[src/rtl/counter_stimulus_sequencer_pkg.sv]
// rtl/counter_stimulus_sequencer_pkg.sv - shared levels, DUT mode encodings and sequencer state codes
package counter_stimulus_sequencer_pkg;

  localparam logic ALTO = 1'b1;
  localparam logic BAJO = 1'b0;

  // Counter DUT mode encodings
  localparam logic [1:0] CUENTA_MAS_UNO   = 2'b00;
  localparam logic [1:0] CUENTA_MENOS_UNO = 2'b01;
  localparam logic [1:0] CUENTA_TRES_TRES = 2'b10;
  localparam logic [1:0] CARGA_D          = 2'b11;

  typedef enum logic [2:0] {
    SEQ_IDLE    = 3'd0,
    SEQ_RST     = 3'd1,
    SEQ_LOAD    = 3'd2,
    SEQ_UP      = 3'd3,
    SEQ_DOWN    = 3'd4,
    SEQ_THREE   = 3'd5,
    SEQ_DISABLE = 3'd6,
    SEQ_DONE    = 3'd7
  } seq_state_e;

  // Successor of a handshake-gated phase; used for both handshake and silent timeout
  function automatic seq_state_e next_phase(input seq_state_e s);
    case (s)
      SEQ_LOAD:  return SEQ_UP;
      SEQ_UP:    return SEQ_DOWN;
      SEQ_DOWN:  return SEQ_THREE;
      SEQ_THREE: return SEQ_DISABLE;
      default:   return SEQ_DONE;
    endcase
  endfunction

endpackage

[src/rtl/counter_stimulus_sequencer_phase_timer.sv]
// rtl/counter_stimulus_sequencer_phase_timer.sv - saturating per-phase cycle counter with terminal flag
module counter_stimulus_sequencer_phase_timer #(
  parameter int PHASE_CYCLES = 20,
  parameter int CW           = $clog2(PHASE_CYCLES + 1)
) (
  input  logic          clk,
  input  logic          reset,
  input  logic          clear,
  input  logic          enable,
  output logic [CW-1:0] count,
  output logic          terminal
);

  logic [CW-1:0] cnt_q;
  logic [CW-1:0] cnt_d;

  // Clear wins over counting; the count stops at PHASE_CYCLES so it never wraps
  always_comb begin
    cnt_d = cnt_q;
    if (clear) begin
      cnt_d = '0;
    end else if (enable && (cnt_q != CW'(PHASE_CYCLES))) begin
      cnt_d = cnt_q + 1'b1;
    end
  end

  // Count register
  always_ff @(posedge clk) begin
    if (reset) begin
      cnt_q <= '0;
    end else begin
      cnt_q <= cnt_d;
    end
  end

  assign count    = cnt_q;
  assign terminal = (cnt_q == CW'(PHASE_CYCLES - 1));

endmodule

[src/rtl/counter_stimulus_sequencer.sv]
// rtl/counter_stimulus_sequencer.sv - counter DUT stimulus sequencer; define REQUIRE_RCO_EN to make timeouts errors
module counter_stimulus_sequencer
  import counter_stimulus_sequencer_pkg::*;
#(
  parameter int WIDTH        = 4,
  parameter int LOAD_VALUE   = 5,
  parameter int PHASE_CYCLES = 20,
  parameter int RESET_CYCLES = 2
) (
  input  logic             clk,
  input  logic             reset,
  input  logic             start,
  input  logic             rco,
  input  logic             load,
  output logic             dut_reset,
  output logic             enable,
  output logic [1:0]       mode,
  output logic [WIDTH-1:0] D,
  output logic             busy,
  output logic             done,
  output logic             error,
  output logic [2:0]       phase
);

  localparam int               CW     = $clog2(PHASE_CYCLES + 1);
  localparam logic [WIDTH-1:0] LOAD_D = WIDTH'(LOAD_VALUE);

  seq_state_e       state_q, state_d;
  logic             dut_reset_q, dut_reset_d;
  logic             enable_q, enable_d;
  logic [1:0]       mode_q, mode_d;
  logic [WIDTH-1:0] d_q, d_d;
  logic             busy_q, busy_d;
  logic             done_q, done_d;
  logic             error_q, error_d;
  logic             handshake;
  logic [CW-1:0]    cnt;
  logic             cnt_terminal;

  counter_stimulus_sequencer_phase_timer #(
    .PHASE_CYCLES (PHASE_CYCLES),
    .CW           (CW)
  ) u_phase_timer (
    .clk      (clk),
    .reset    (reset),
    .clear    (state_d != state_q),
    .enable   (state_q != SEQ_IDLE),
    .count    (cnt),
    .terminal (cnt_terminal)
  );

  // Next state and sticky error; a handshake always beats a same-cycle timeout
  always_comb begin
    state_d   = state_q;
    error_d   = error_q;
    handshake = BAJO;
    case (state_q)
      SEQ_IDLE: begin
        if (start) begin
          state_d = SEQ_RST;
          error_d = BAJO;
        end
      end
      SEQ_RST: begin
        if (cnt == CW'(RESET_CYCLES - 1)) state_d = SEQ_LOAD;
      end
      SEQ_LOAD, SEQ_UP, SEQ_DOWN, SEQ_THREE: begin
        handshake = (state_q == SEQ_LOAD) ? load : rco;
        if (handshake) begin
          state_d = next_phase(state_q);
        end else if (cnt_terminal) begin
`ifdef REQUIRE_RCO_EN
          state_d = SEQ_DONE;
          error_d = ALTO;
`else
          state_d = next_phase(state_q);
`endif
        end
      end
      SEQ_DISABLE: begin
        if (cnt == CW'(1)) state_d = SEQ_DONE;
      end
      SEQ_DONE: begin
        if (start) begin
          state_d = SEQ_RST;
          error_d = BAJO;
        end
      end
    endcase
  end

  // Output values for the state being entered, so they register alongside the state
  always_comb begin
    dut_reset_d = ALTO;
    enable_d    = BAJO;
    mode_d      = CUENTA_MAS_UNO;
    d_d         = '0;
    busy_d      = BAJO;
    done_d      = BAJO;
    case (state_d)
      SEQ_IDLE: begin
      end
      SEQ_RST: begin
        enable_d = ALTO;
        busy_d   = ALTO;
      end
      SEQ_LOAD: begin
        dut_reset_d = BAJO;
        enable_d    = ALTO;
        mode_d      = CARGA_D;
        d_d         = LOAD_D;
        busy_d      = ALTO;
      end
      SEQ_UP: begin
        dut_reset_d = BAJO;
        enable_d    = ALTO;
        mode_d      = CUENTA_MAS_UNO;
        d_d         = LOAD_D;
        busy_d      = ALTO;
      end
      SEQ_DOWN: begin
        dut_reset_d = BAJO;
        enable_d    = ALTO;
        mode_d      = CUENTA_MENOS_UNO;
        d_d         = LOAD_D;
        busy_d      = ALTO;
      end
      SEQ_THREE: begin
        dut_reset_d = BAJO;
        enable_d    = ALTO;
        mode_d      = CUENTA_TRES_TRES;
        d_d         = LOAD_D;
        busy_d      = ALTO;
      end
      SEQ_DISABLE: begin
        dut_reset_d = BAJO;
        mode_d      = CUENTA_TRES_TRES;
        d_d         = LOAD_D;
        busy_d      = ALTO;
      end
      SEQ_DONE: begin
        mode_d = CUENTA_TRES_TRES;
        d_d    = LOAD_D;
        done_d = ALTO;
      end
    endcase
  end

  // State and output registers
  always_ff @(posedge clk) begin
    if (reset) begin
      state_q     <= SEQ_IDLE;
      dut_reset_q <= ALTO;
      enable_q    <= BAJO;
      mode_q      <= CUENTA_MAS_UNO;
      d_q         <= '0;
      busy_q      <= BAJO;
      done_q      <= BAJO;
      error_q     <= BAJO;
    end else begin
      state_q     <= state_d;
      dut_reset_q <= dut_reset_d;
      enable_q    <= enable_d;
      mode_q      <= mode_d;
      d_q         <= d_d;
      busy_q      <= busy_d;
      done_q      <= done_d;
      error_q     <= error_d;
    end
  end

  assign dut_reset = dut_reset_q;
  assign enable    = enable_q;
  assign mode      = mode_q;
  assign D         = d_q;
  assign busy      = busy_q;
  assign done      = done_q;
  assign error     = error_q;
  assign phase     = state_q;

endmodule

[config.mk]
export PLATFORM = asap7
export DESIGN_NAME = counter_stimulus_sequencer
export DESIGN_NICKNAME = d
export VERILOG_FILES = /design/src/rtl/counter_stimulus_sequencer_pkg.sv /design/src/rtl/counter_stimulus_sequencer_phase_timer.sv /design/src/rtl/counter_stimulus_sequencer.sv
export SDC_FILE = /design/constraint.sdc
export NUM_CORES = 1
export LEC_CHECK = 0
export BUFFER_PORTS_ARGS = -buffer_cell BUFx3_ASAP7_75t_R
export CAP_MARGIN = 10
export CORE_MARGIN = 1
export CORE_UTILIZATION = 40
export CORNER = TC
export DETAILED_ROUTE_END_ITERATION = 7
export PLACE_DENSITY = 0.68
export SETUP_SLACK_MARGIN = 2.0
export SLEW_MARGIN = 25
export SYNTH_ARGS = -nofsm -noshare
export SYNTH_HDL_FRONTEND = slang
export SYNTH_HIERARCHICAL = 1
export SYNTH_MINIMUM_KEEP_SIZE = 0
export SYNTH_SLANG_ARGS = --single-unit
export TNS_END_PERCENT = 30
[constraint.sdc]
# times in ps, capacitances in fF
create_clock -name clk -period 360 [get_ports clk]
set_clock_uncertainty 5 [all_clocks]
set_input_delay 18 -clock clk [delete_from_list [all_inputs] [get_ports clk]]
set_output_delay 18 -clock clk [all_outputs]
set_load 0.5 [all_outputs]
==> results.txt, run 1 <==
Number of resized instances in the post-cts repair step: 0
RSZ-0062 raised after global routing: no
Kind of capture point of the worst setup path: register
Number of antenna diodes: 0
Highest-count cells in the layout ignoring fill and taps: BUFx3_ASAP7_75t_R, DFFHQNx1_ASAP7_75t_R, INVx1_ASAP7_75t_R
Fmax achieved: 2967 MHz
Maximum net fanout on the critical path: 5
Vias in the first global route: 810
Startpoint type of the worst setup path: register
Clock input transition at the sequential cells of the worst setup and hold paths: 30 ps
Skew-Pair Late Insertion Delay: 45 ps
Detailed-route DRC error count: 0
Overall die height: 7.822 um
DIE AREA: 61.18 um^2
Vias post-DR: 900
Most frequent standard cell in the layout excluding fill and tap cells: BUFx3_ASAP7_75t_R
Site Rows: 21
Pwr Density: 8377 mW/mm^2
Cell with the largest stage delay on the worst path: DFFHQNx1_ASAP7_75t_R
Warnings from Yosys: 33
Clock root buffer: BUFx2_ASAP7_75t_R
Worst hold slack across all endpoints: 13.45 ps
Placement Setup Slack: 20.42 ps
Maximum buffer depth of the clock tree: 2
Classification of the worst setup path: register to register
Max Slew Vio Count: 0
Total half-perimeter wirelength after legalization and detailed placement: 166.2 um
Initial drt markers: 19
Slew at the pin with the worst max-slew slack: 57.42 ps
Cell variety after synth: 35
Filler cells: 156
Relative slew slack: 82.06%
Length of the first detailed-routing pass in iterations: 2
Cell breakdown of the critical path: NOR2x2 -> AND4x1 -> NOR2x2 -> OA211x2 -> NAND3x1 -> AO31x2 -> OAI22x1 -> NOR2x1 -> AND3x2
Wire length of the first global-routing pass: 324 um
Total routing usage reported by global routing: 4.186%
Core Footprint: 32.76 um^2
Post-CTS repair timing setup buffer count: 0
Worst vdd ir: 0.005145 V
Max-cap viol count: 0
Routability-driven placement congestion ratio: 0.4630
Starting density of the core: 41.39%
Leading post-synthesis cells by cell area: DFFHQNx1_ASAP7_75t_R, OR4x1_ASAP7_75t_R, NAND2x1_ASAP7_75t_R
Fraction of synthesized cell area taken by the top area cell type: 32.26%
Top cell type by total area after synthesis: DFFHQNx1_ASAP7_75t_R
Post-Syn Area: 13.56 um^2
Cell repeated most along the worst path: NOR2x2_ASAP7_75t_R
Max incr delay on CP: 71 ps
Post-DRT Antenna Nets: 0
Total Negative Setup Slacks: 0 ps
Final layout net count: 136
RR Startpoint: u_phase_timer/count[1]$_SDFFE_PP0P_
Proportion of layout cells with a drive suffix above 1: 40.00%
Static leakage: 15.98 nW
Vias per inst: 5.233
Shortest clock period the worst path allows after layout: 337.0 ps
Result of the run: finished clean
Width of the die: 7.822 um
Number of CTS-inserted buffers: 3
Post-CTS Hold Buffers: 3
CTS tree: done
Gate Count Post-Synth: 111
H-Tree Level Count: 1
Worst hold path startpoint: reset
Wirelength per Cell: 1.151 um
Buffers added on ports: 15
FF+latch count, synth: 15
Syn_area_per_cell: 0.1222 um^2
Kind of cell with the highest combined delay on the critical path: simple AND/OR/NAND/NOR gates
Total setup violations reported at the end of the flow: 0
Data arrival time at the worst-slack endpoint: 368 ps
Clock sink total: 15
Final critical-path share of the clock period: 93.61%
Number of top-level pins: 19
Data required time at the worst endpoint: 391 ps
Total count of hold-check failures in the final report: 0
Start point of the critical path: u_phase_timer/count[1]$_SDFFE_PP0P_
Utilization after layout: 49.84%
Pin count of the biggest net entering global routing: 11
Sequential area share after synthesis: 32.26%
Layout overhead on the synthesized area: 20.43%
Crit path buf inv count: 0
Routed wire length: 198 um
Path class of the lowest-slack min-delay path: input port to register
Post-layout worst setup margin: 22.99 ps
Total grt overflow: 0
layer usage:
| layer | routed length [um] | GRT usage (%) | vias up |
|---|---|---|---|
| M7 | 0 | 0 | - |
| M6 | 0 | 0 | 0 |
| M5 | 8 | 2.233 | 0 |
| M4 | 26 | 2.222 | 7 |
| M3 | 85 | 7.227 | 44 |
| M2 | 78 | 9.165 | 457 |
| M1 | - | - | 392 |
through the flow:
stage | area, um^2 | std cells | power (W)
finish | 16.33 | 172 | 0.0001368
global placement | 15.45 | 165 | 0.00008495
detailed placement | 15.45 | 165 | 0.00008498
global route | 16.33 | 172 | 0.0001404
CTS | 16.33 | 172 | 0.0001375
floorplan | 13.65 | 113 | 0.00008055
worst min-delay path, cell delays in order:
cell and delay, ps:
BUFx2_ASAP7_75t_R 15, BUFx3_ASAP7_75t_R 20, OR3x1_ASAP7_75t_R 27
final timing paths:
kind / end / slack (ps) / depth (start not counted)
worst min-delay path: dut_reset$_SDFF_PP1_ / 13 / 3
worst max-delay path: u_phase_timer/count[2]$_SDFFE_PP0P_ / 23 / 9
worst min register to register: u_phase_timer/count[1]$_SDFFE_PP0P_ / 75 / 3
worst max register to register: u_phase_timer/count[2]$_SDFFE_PP0P_ / 23 / 9
sequential cells by signal, indices dropped and copies added (netlist names):
register / count
u_phase_timer/count: 5
done: 1
busy: 1
dut_reset: 1
D: 1
mode: 2
enable: 1
phase: 3
report_power, final:
part | internal, W | switching [W]
Clock | 0.0000361 | 0.0000176
Combinational | 0.0000135 | 0.0000149
Sequential | 0.0000532 | 0.00000141
Total | 0.000103 | 0.0000339
cell families (layout without fill, tap and decap cells):
logic type	Yosys count	in the layout	share of synthesized area, %
and+or+nand+nor	44	44	31.40
buffers and inverters	30	47	16.13
AOI/OAI and AO/OA	19	19	17.42
DFF	15	15	32.26
xor gates and xnor gates	2	2	2.473
other	1	3	0.3226
Yosys cell counts:
cell and number:
DFFHQNx1_ASAP7_75t_R 15, INVx1_ASAP7_75t_R 15, NAND2x1_ASAP7_75t_R 8, AND2x2_ASAP7_75t_R 7, OR4x1_ASAP7_75t_R 7, AO21x1_ASAP7_75t_R 5, NOR2x1_ASAP7_75t_R 5, AND3x1_ASAP7_75t_R 4
BUFx2_ASAP7_75t_R 4, INVx2_ASAP7_75t_R 4, OR3x1_ASAP7_75t_R 4, AOI21x1_ASAP7_75t_R 3, BUFx6f_ASAP7_75t_R 3, AND3x2_ASAP7_75t_R 2, AND4x1_ASAP7_75t_R 2, NOR2x2_ASAP7_75t_R 2
OA21x2_ASAP7_75t_R 2, OAI21x1_ASAP7_75t_R 2, AND2x4_ASAP7_75t_R 1, AO221x1_ASAP7_75t_R 1, AO22x1_ASAP7_75t_R 1, AO31x2_ASAP7_75t_R 1, BUFx12f_ASAP7_75t_R 1, BUFx3_ASAP7_75t_R 1
INVx3_ASAP7_75t_R 1, INVx8_ASAP7_75t_R 1, NAND3x1_ASAP7_75t_R 1, OA211x2_ASAP7_75t_R 1, OA22x2_ASAP7_75t_R 1, OA31x2_ASAP7_75t_R 1, OAI22x1_ASAP7_75t_R 1, OR2x2_ASAP7_75t_R 1
TIELOx1_ASAP7_75t_R 1, XNOR2x1_ASAP7_75t_R 1, XNOR2x2_ASAP7_75t_R 1
cell type report:
class	count	area (um^2)	area share [%]
Sequential cell	15	4.374	26.79
Clock buffer	4	0.6561	4.018
Timing Repair Buffer	22	1.881	11.52
Tie cell	3	0.1312	0.8036
Inverter	21	1.108	6.786
Multi-Input combinational cell	65	6.955	42.59
Tap cell	42	1.225	7.500
Note: power is estimated with default switching activity, not from simulation.
==> run 2, diff against run 1 <==
Settings changed: SYNTH_HIERARCHICAL 1 to unset, SYNTH_MINIMUM_KEEP_SIZE 0 to unset.
==> run 2 against run 1 <==
Against the previous run: wire length up 4.0%; register-to-register slack better by 45 ps; highest routed layer unchanged; clock power down 51%; flip-flop and latch count unchanged; combinational power down 5%.
==> results.txt, run 2 <==
Clock input transition at the sequential cells of the worst setup and hold paths: 25 ps
Total Negative Setup Slacks: 0 ps
Final layout net count: 128
Relative slew slack: 76.74%
Shortest clock period the worst path allows after layout: 291.8 ps
Combined area of the multi-input logic cells: 7.246 um^2
Final critical-path share of the clock period: 81.07%
Top cell type by total area after synthesis: DFFHQNx1_ASAP7_75t_R
Placed Cells incl. Taps: 158
Worst path depth: 6
Overall die height: 7.809 um
Total count of hold-check failures in the final report: 0
Classification of the worst setup path: register to register
Switching share of power: 28.78%
Max-cap viol count: 0
Kind of cell with the highest combined delay on the critical path: simple AND/OR/NAND/NOR gates
Data arrival time at the worst-slack endpoint: 320 ps
Syn_area_per_cell: 0.1227 um^2
Vias post-DR: 881
Width of the die: 7.809 um
Number of antenna diodes: 0
Number of top-level pins: 19
H-Tree Level Count: 1
Worst vdd ir: 0.004477 V
Finished layout cell area: 15.53 um^2
Post-Syn Area: 13.50 um^2
Pwr Density: 7074 mW/mm^2
Warnings from Yosys: 1
Most numerous cell types in the synthesized netlist: DFFHQNx1_ASAP7_75t_R, INVx1_ASAP7_75t_R, AND2x2_ASAP7_75t_R, NOR2x1_ASAP7_75t_R, BUFx2_ASAP7_75t_R
Fraction of synthesized cell area taken by the top area cell type: 32.40%
Post-CTS repair timing setup buffer count: 0
Cell with the largest stage delay on the worst path: DFFHQNx1_ASAP7_75t_R
Highest-count cells in the layout ignoring fill and taps: DFFHQNx1_ASAP7_75t_R, BUFx3_ASAP7_75t_R, INVx1_ASAP7_75t_R
Instance area after placement: 15.09 um^2
Clock sink total: 15
Cell with the most instances after synthesis: DFFHQNx1_ASAP7_75t_R
Initial drt markers: 21
CTS tree: done
Routed wire length: 206 um
Slew at the pin with the worst max-slew slack: 74.45 ps
Maximum buffer depth of the clock tree: 2
Data required time at the worst endpoint: 389 ps
Cell breakdown of the critical path: NOR3x1 -> AO32x1 -> NAND2x1 -> AND4x1 -> OA21x2 -> AND3x2
Sequential area share after synthesis: 32.40%
Max Slew Vio Count: 0
Detailed-route DRC error count: 0
Total routing usage reported by global routing: 4.809%
Filler cells: 182
Total half-perimeter wirelength after legalization and detailed placement: 167.9 um
Crit path buf inv count: 0
Total setup violations reported at the end of the flow: 0
Combinational cell fraction of total power: 24.6%
DIE AREA: 60.98 um^2
Critical Path Sink: u_phase_timer.count[3]$_SDFFE_PP0P_
Max reg flops: 5
Cell-internal power: 0.00007822 W
Kind of capture point of the worst setup path: register
Worst reg-to-reg setup slack: 68 ps
Buffers added on ports: 15
Clock root buffer: BUFx2_ASAP7_75t_R
Overall power consumption: 0.0001099 W
Final std cells w/o fill: 164
Wire length of the first global-routing pass: 367 um
Leading post-synthesis cells by cell area: DFFHQNx1_ASAP7_75t_R, AND2x2_ASAP7_75t_R, INVx1_ASAP7_75t_R
Most frequently used flop master after synthesis: DFFHQNx1_ASAP7_75t_R
Static leakage: 14.57 nW
Maximum net fanout on the critical path: 8
Startpoint type of the worst setup path: register
Power share of the sequential group: 51.5%
Fmax achieved: 3427 MHz
Number of CTS-inserted buffers: 3
Routability-driven placement congestion ratio: 0.4658
RR Endpoint: u_phase_timer.count[3]$_SDFFE_PP0P_
Result of the run: finished clean
Storage cell area: 4.374 um^2
Post-DRT Antenna Nets: 0
Clock network fraction of design power: 24.0%
FF+latch count, synth: 15
Number of resized instances in the post-cts repair step: 0
Path class of the lowest-slack min-delay path: input port to register
Cell variety after synth: 35
Layout overhead on the synthesized area: 15.01%
Utilization after layout: 47.40%
Wirelength per Cell: 1.256 um
Pin count of the biggest net entering global routing: 9
Fraction of synthesis flops using an asynchronous set or reset pin: 0%
Total grt overflow: 0
Worst-case reg-to-reg path depth: 6
Max incr delay on CP: 84 ps
Gate Count Post-Synth: 110
Post-CTS Hold Buffers: 2
Vias per inst: 5.372
RR Startpoint: u_phase_timer.count[1]$_SDFFE_PP0P_
Skew-Pair Late Insertion Delay: 42 ps
Start point of the critical path: u_phase_timer.count[1]$_SDFFE_PP0P_
Net switching power: 0.00003162 W
Starting density of the core: 41.21%
Proportion of layout cells with a drive suffix above 1: 45.08%
Length of the first detailed-routing pass in iterations: 2
Site Rows: 21
RSZ-0062 raised after global routing: no
Vias in the first global route: 876
Core Footprint: 32.76 um^2
run 2: cell types whose count changed in the layout (fill, tap and decap cells not counted), moves of 2 or more:
| cell | delta |
|---|---|
| AO21x1_ASAP7_75t_R | -2 |
| OR5x1_ASAP7_75t_R | +2 |
| INVx2_ASAP7_75t_R | -2 |
| AND2x2_ASAP7_75t_R | +5 |
| BUFx3_ASAP7_75t_R | -4 |
| NOR3x1_ASAP7_75t_R | +3 |
| OA21x2_ASAP7_75t_R | +2 |
| NAND2x1_ASAP7_75t_R | -5 |
| AO32x1_ASAP7_75t_R | +2 |
| OR4x1_ASAP7_75t_R | -7 |
run 2: through the flow:
| stage | worst slack, ps | hold slack, ps |
|---|---|---|
| after floorplan | 82.41 | 36.07 |
| after global placement | 66.38 | 33.34 |
| after detailed placement | 65.77 | 33.92 |
| after CTS | 68.63 | 0.9056 |
| after global routing | 57.85 | 1.156 |
| final | 68.16 | 1.726 |
run 2: worst reg2reg max path, stage delays in order, from the launching register on:
cell,delay (ps)
DFFHQNx1_ASAP7_75t_R,84
NOR3x1_ASAP7_75t_R,25
AO32x1_ASAP7_75t_R,57
NAND2x1_ASAP7_75t_R,24
AND4x1_ASAP7_75t_R,32
OA21x2_ASAP7_75t_R,28
AND3x2_ASAP7_75t_R,29
run 2: logic make-up (layout without fill, tap and decap cells):
kind of cell              count (synthesis)  in the layout  share of synthesized area (%)
buffers and inverters                    28             38                          13.61
DFF                                      15             15                          32.40
other                                     1              3                         0.3240
and+or+nand+nor                          43             43                          32.29
xor gates and xnor gates                  2              2                          2.376
AOI/OAI and AO/OA                        21             21                          19.01
run 2: power by group through the flow:
stage,clock network (W),logic [W],registers (W)
global placement,0,0.0000267,0.0000586
finish,0.0000263,0.0000270,0.0000565
detailed placement,0,0.0000268,0.0000587
floorplan,0,0.0000267,0.0000560
global route,0.0000286,0.0000286,0.0000567
CTS,0.0000271,0.0000272,0.0000565
run 2: layout make-up:
type	count	share of cell area [%]
sequential	15	28.17
inverter	17	5.164
multi-input combinational	66	46.67
clock buffer	4	1.878
tap	42	7.887
timing repair buffer	17	9.390
tie	3	0.8451
run 2: how the worst min path moves through the flow:
stage | cells past startpoint | endpoint | slack (ps) | startpoint
4_1_cts | 3 | phase[0]$_SDFF_PP0_ | 0.9 | reset
3_3_place_gp | 2 | D[0]$_SDFF_PP0_ | 33 | reset
6_report | 3 | phase[0]$_SDFF_PP0_ | 2 | reset
3_5_place_dp | 2 | D[0]$_SDFF_PP0_ | 34 | reset
2_1_floorplan | 2 | D[0]$_SDFF_PP0_ | 36 | reset
5_1_grt | 3 | phase[1]$_SDFF_PP0_ | 1 | reset
run 2: metal layers:
metal	wire length [um]	track usage, %	vias up
M1	-	-	374
M2	78	9.880	454
M3	101	9.368	38
M4	16	2.083	15
M5	10	2.378	0
M6	0	0	0
M7	0	0	-
==> run 3, diff against run 2 <==
Clock period 360 ps to 273 ps, I/O delays scaled along.
==> run 3 against run 2 <==
Against the previous run: first-iteration DRC count fell by 43%; count of clock-buffer cells in the layout did not move; register-to-register slack got worse by 68 ps; via count up 8.1%; worst hold slack better by 4.1 ps; final area grew 13%; die area stayed put; total power up 51%; wire length grew 9.7%; setup slack got worse by 68 ps; combinational power rose by 64%; largest cell class unchanged.
==> results.txt, run 3 (synthesis gave the netlist of run 2 again) <==
Start point of the critical path: u_phase_timer.count[3]$_SDFFE_PP0P_
Vias in the first global route: 987
Path class of the lowest-slack min-delay path: input port to register
Overall die height: 7.809 um
Classification of the worst setup path: register to register
Result of the run: finished clean
Wire length of the first global-routing pass: 395 um
RR Endpoint: mode[1]$_SDFF_PP0_
Core Footprint: 32.76 um^2
Site Rows: 21
Vias per inst: 5.174
Max incr delay on CP: 73 ps
Skew-Pair Late Insertion Delay: 43 ps
Worst hold path startpoint: reset
Length of the first detailed-routing pass in iterations: 4
Slew at the pin with the worst max-slew slack: 72.86 ps
Final critical-path share of the clock period: 99.97%
Pin count of the biggest net entering global routing: 10
Total grt overflow: 0
RSZ-0062 raised after global routing: yes
Post-layout worst setup margin: 0.07289 ps
Startpoint type of the worst setup path: register
Total setup violations reported at the end of the flow: 0
Clock input transition at the sequential cells of the worst setup and hold paths: 29 ps
Maximum net fanout on the critical path: 4
Kind of cell with the highest combined delay on the critical path: compound AO/OA/AOI/OAI gates
Wirelength per Cell: 1.228 um
Total Negative Setup Slacks: 0 ps
Most frequent standard cell in the layout excluding fill and tap cells: BUFx3_ASAP7_75t_R
Shortest clock period the worst path allows after layout: 272.9 ps
DIE AREA: 60.98 um^2
Instance area after placement: 16.46 um^2
Layout overhead on the synthesized area: 30.02%
Proportion of layout cells with a drive suffix above 1: 54.23%
Data required time at the worst endpoint: 299 ps
Highest-count cells in the layout ignoring fill and taps: BUFx3_ASAP7_75t_R, DFFHQNx1_ASAP7_75t_R, INVx1_ASAP7_75t_R
Combinational cell fraction of total power: 26.8%
Cell breakdown of the critical path: NAND2x2 -> OR5x1 -> BUFx3 -> AO21x1 -> OA21x2 -> NOR2x2 -> AO21x2
Max reg flops: 5
Clock network fraction of design power: 28.7%
Routed wire length: 226 um
Relative slew slack: 77.23%
Cell with the largest stage delay on the worst path: DFFHQNx1_ASAP7_75t_R
Crit path buf inv count: 1
Clock sink total: 15
H-Tree Level Count: 1
Total routing usage reported by global routing: 5.074%
Max Slew Vio Count: 0
Buffers added on ports: 15
Worst vdd ir: 0.008044 V
Pwr Density: 9428 mW/mm^2
Placement Setup Slack: -5.313 ps
Max-cap viol count: 0
Switching share of power: 26.87%
Number of antenna diodes: 0
CTS tree: done
Clock root buffer: BUFx2_ASAP7_75t_R
Static leakage: 18.96 nW
Number of CTS-inserted buffers: 3
Total half-perimeter wirelength after legalization and detailed placement: 186.1 um
RR Startpoint: u_phase_timer.count[3]$_SDFFE_PP0P_
Post-DRT Antenna Nets: 0
Kind of capture point of the worst setup path: register
Starting density of the core: 41.21%
Detailed-route DRC error count: 0
Cell-internal power: 0.0001210 W
Finished layout cell area: 17.55 um^2
Fmax achieved: 3664 MHz
Width of the die: 7.809 um
Maximum buffer depth of the clock tree: 2
Vias post-DR: 952
Data arrival time at the worst-slack endpoint: 299 ps
Worst-case reg-to-reg path depth: 7
Number of top-level pins: 19
Routability-driven placement congestion ratio: 0.4757
Initial drt markers: 12
Net switching power: 0.00004448 W
Worst path depth: 7
Final layout net count: 148
Worst reg-to-reg setup slack: 0.07 ps
Power share of the sequential group: 44.5%
Total count of hold-check failures in the final report: 0
Worst hold stages: 4
Critical Path Sink: mode[1]$_SDFF_PP0_
## run 3: changes by cell type in the layout (fill, tap and decap cells not counted), sizes merged
| cell | delta |
|---|---|
| BUF | +20 |
## run 3: how the worst min path moves through the flow
stage	end	slack, ps
2_1_floorplan	D[0]$_SDFF_PP0_	32
3_3_place_gp	D[0]$_SDFF_PP0_	29
3_5_place_dp	D[0]$_SDFF_PP0_	30
4_1_cts	dut_reset$_SDFF_PP1_	4
5_1_grt	dut_reset$_SDFF_PP1_	6
6_report	dut_reset$_SDFF_PP1_	6
## run 3: timing repair
action	in CTS	in global routing
endpoints found under the hold margin	5	0
endpoints found under the setup margin	4	6
gates resized for setup	2	1
setup buffers	1	4
hold buffers	2	0
pin swaps	2	5
cloned	0	0
## run 3: power by group through the flow
| stage | clock, W | combinational, W | sequential (W) |
|---|---|---|---|
| after global routing | 0.0000496 | 0.0000465 | 0.0000740 |
| after global placement | 0 | 0.0000424 | 0.0000763 |
| final | 0.0000474 | 0.0000443 | 0.0000737 |
| after CTS | 0.0000485 | 0.0000431 | 0.0000737 |
| after detailed placement | 0 | 0.0000424 | 0.0000764 |
| after floorplan | 0 | 0.0000353 | 0.0000738 |
## run 3: cell type report
type / count / area [um^2]
sequential: 15 / 4.389
timing repair buffer: 37 / 3.266
clock buffer: 4 / 0.4228
multi-input combinational: 66 / 7.319
fill: 188 / 15.21
inverter: 17 / 0.8019
tie: 3 / 0.1312
tap: 42 / 1.225
## run 3: worst register-to-register path, stage by stage, from the launching register on
cell and delay [ps]:
DFFHQNx1_ASAP7_75t_R 73, NAND2x2_ASAP7_75t_R 15, OR5x1_ASAP7_75t_R 50, BUFx3_ASAP7_75t_R 25, AO21x1_ASAP7_75t_R 25, OA21x2_ASAP7_75t_R 34
NOR2x2_ASAP7_75t_R 14, AO21x2_ASAP7_75t_R 21
## run 3: stage by stage
stage | util [%] | instances | hold slack (ps) | power [W]
floorplan | - | 112 | 31.72 | 0.0001091
global placement | 50.24 | 173 | 29.01 | 0.0001187
detailed placement | 50.24 | 173 | 29.80 | 0.0001188
CTS | 52.34 | 180 | 4.244 | 0.0001653
global route | 53.58 | 184 | 5.575 | 0.0001702
finish | 53.58 | 184 | 5.798 | 0.0001655
## run 3: metal layers
| layer | wire length [um] | part of all wire, % | track usage (%) |
|---|---|---|---|
| M2 | 84 | 37 | 10.36 |
| M3 | 118 | 52 | 11.13 |
| M5 | 5 | 2.2 | 0.9366 |
| M7 | 0 | 0 | 0 |
| M6 | 0 | 0 | 0 |
| M4 | 17 | 7.5 | 2.153 |
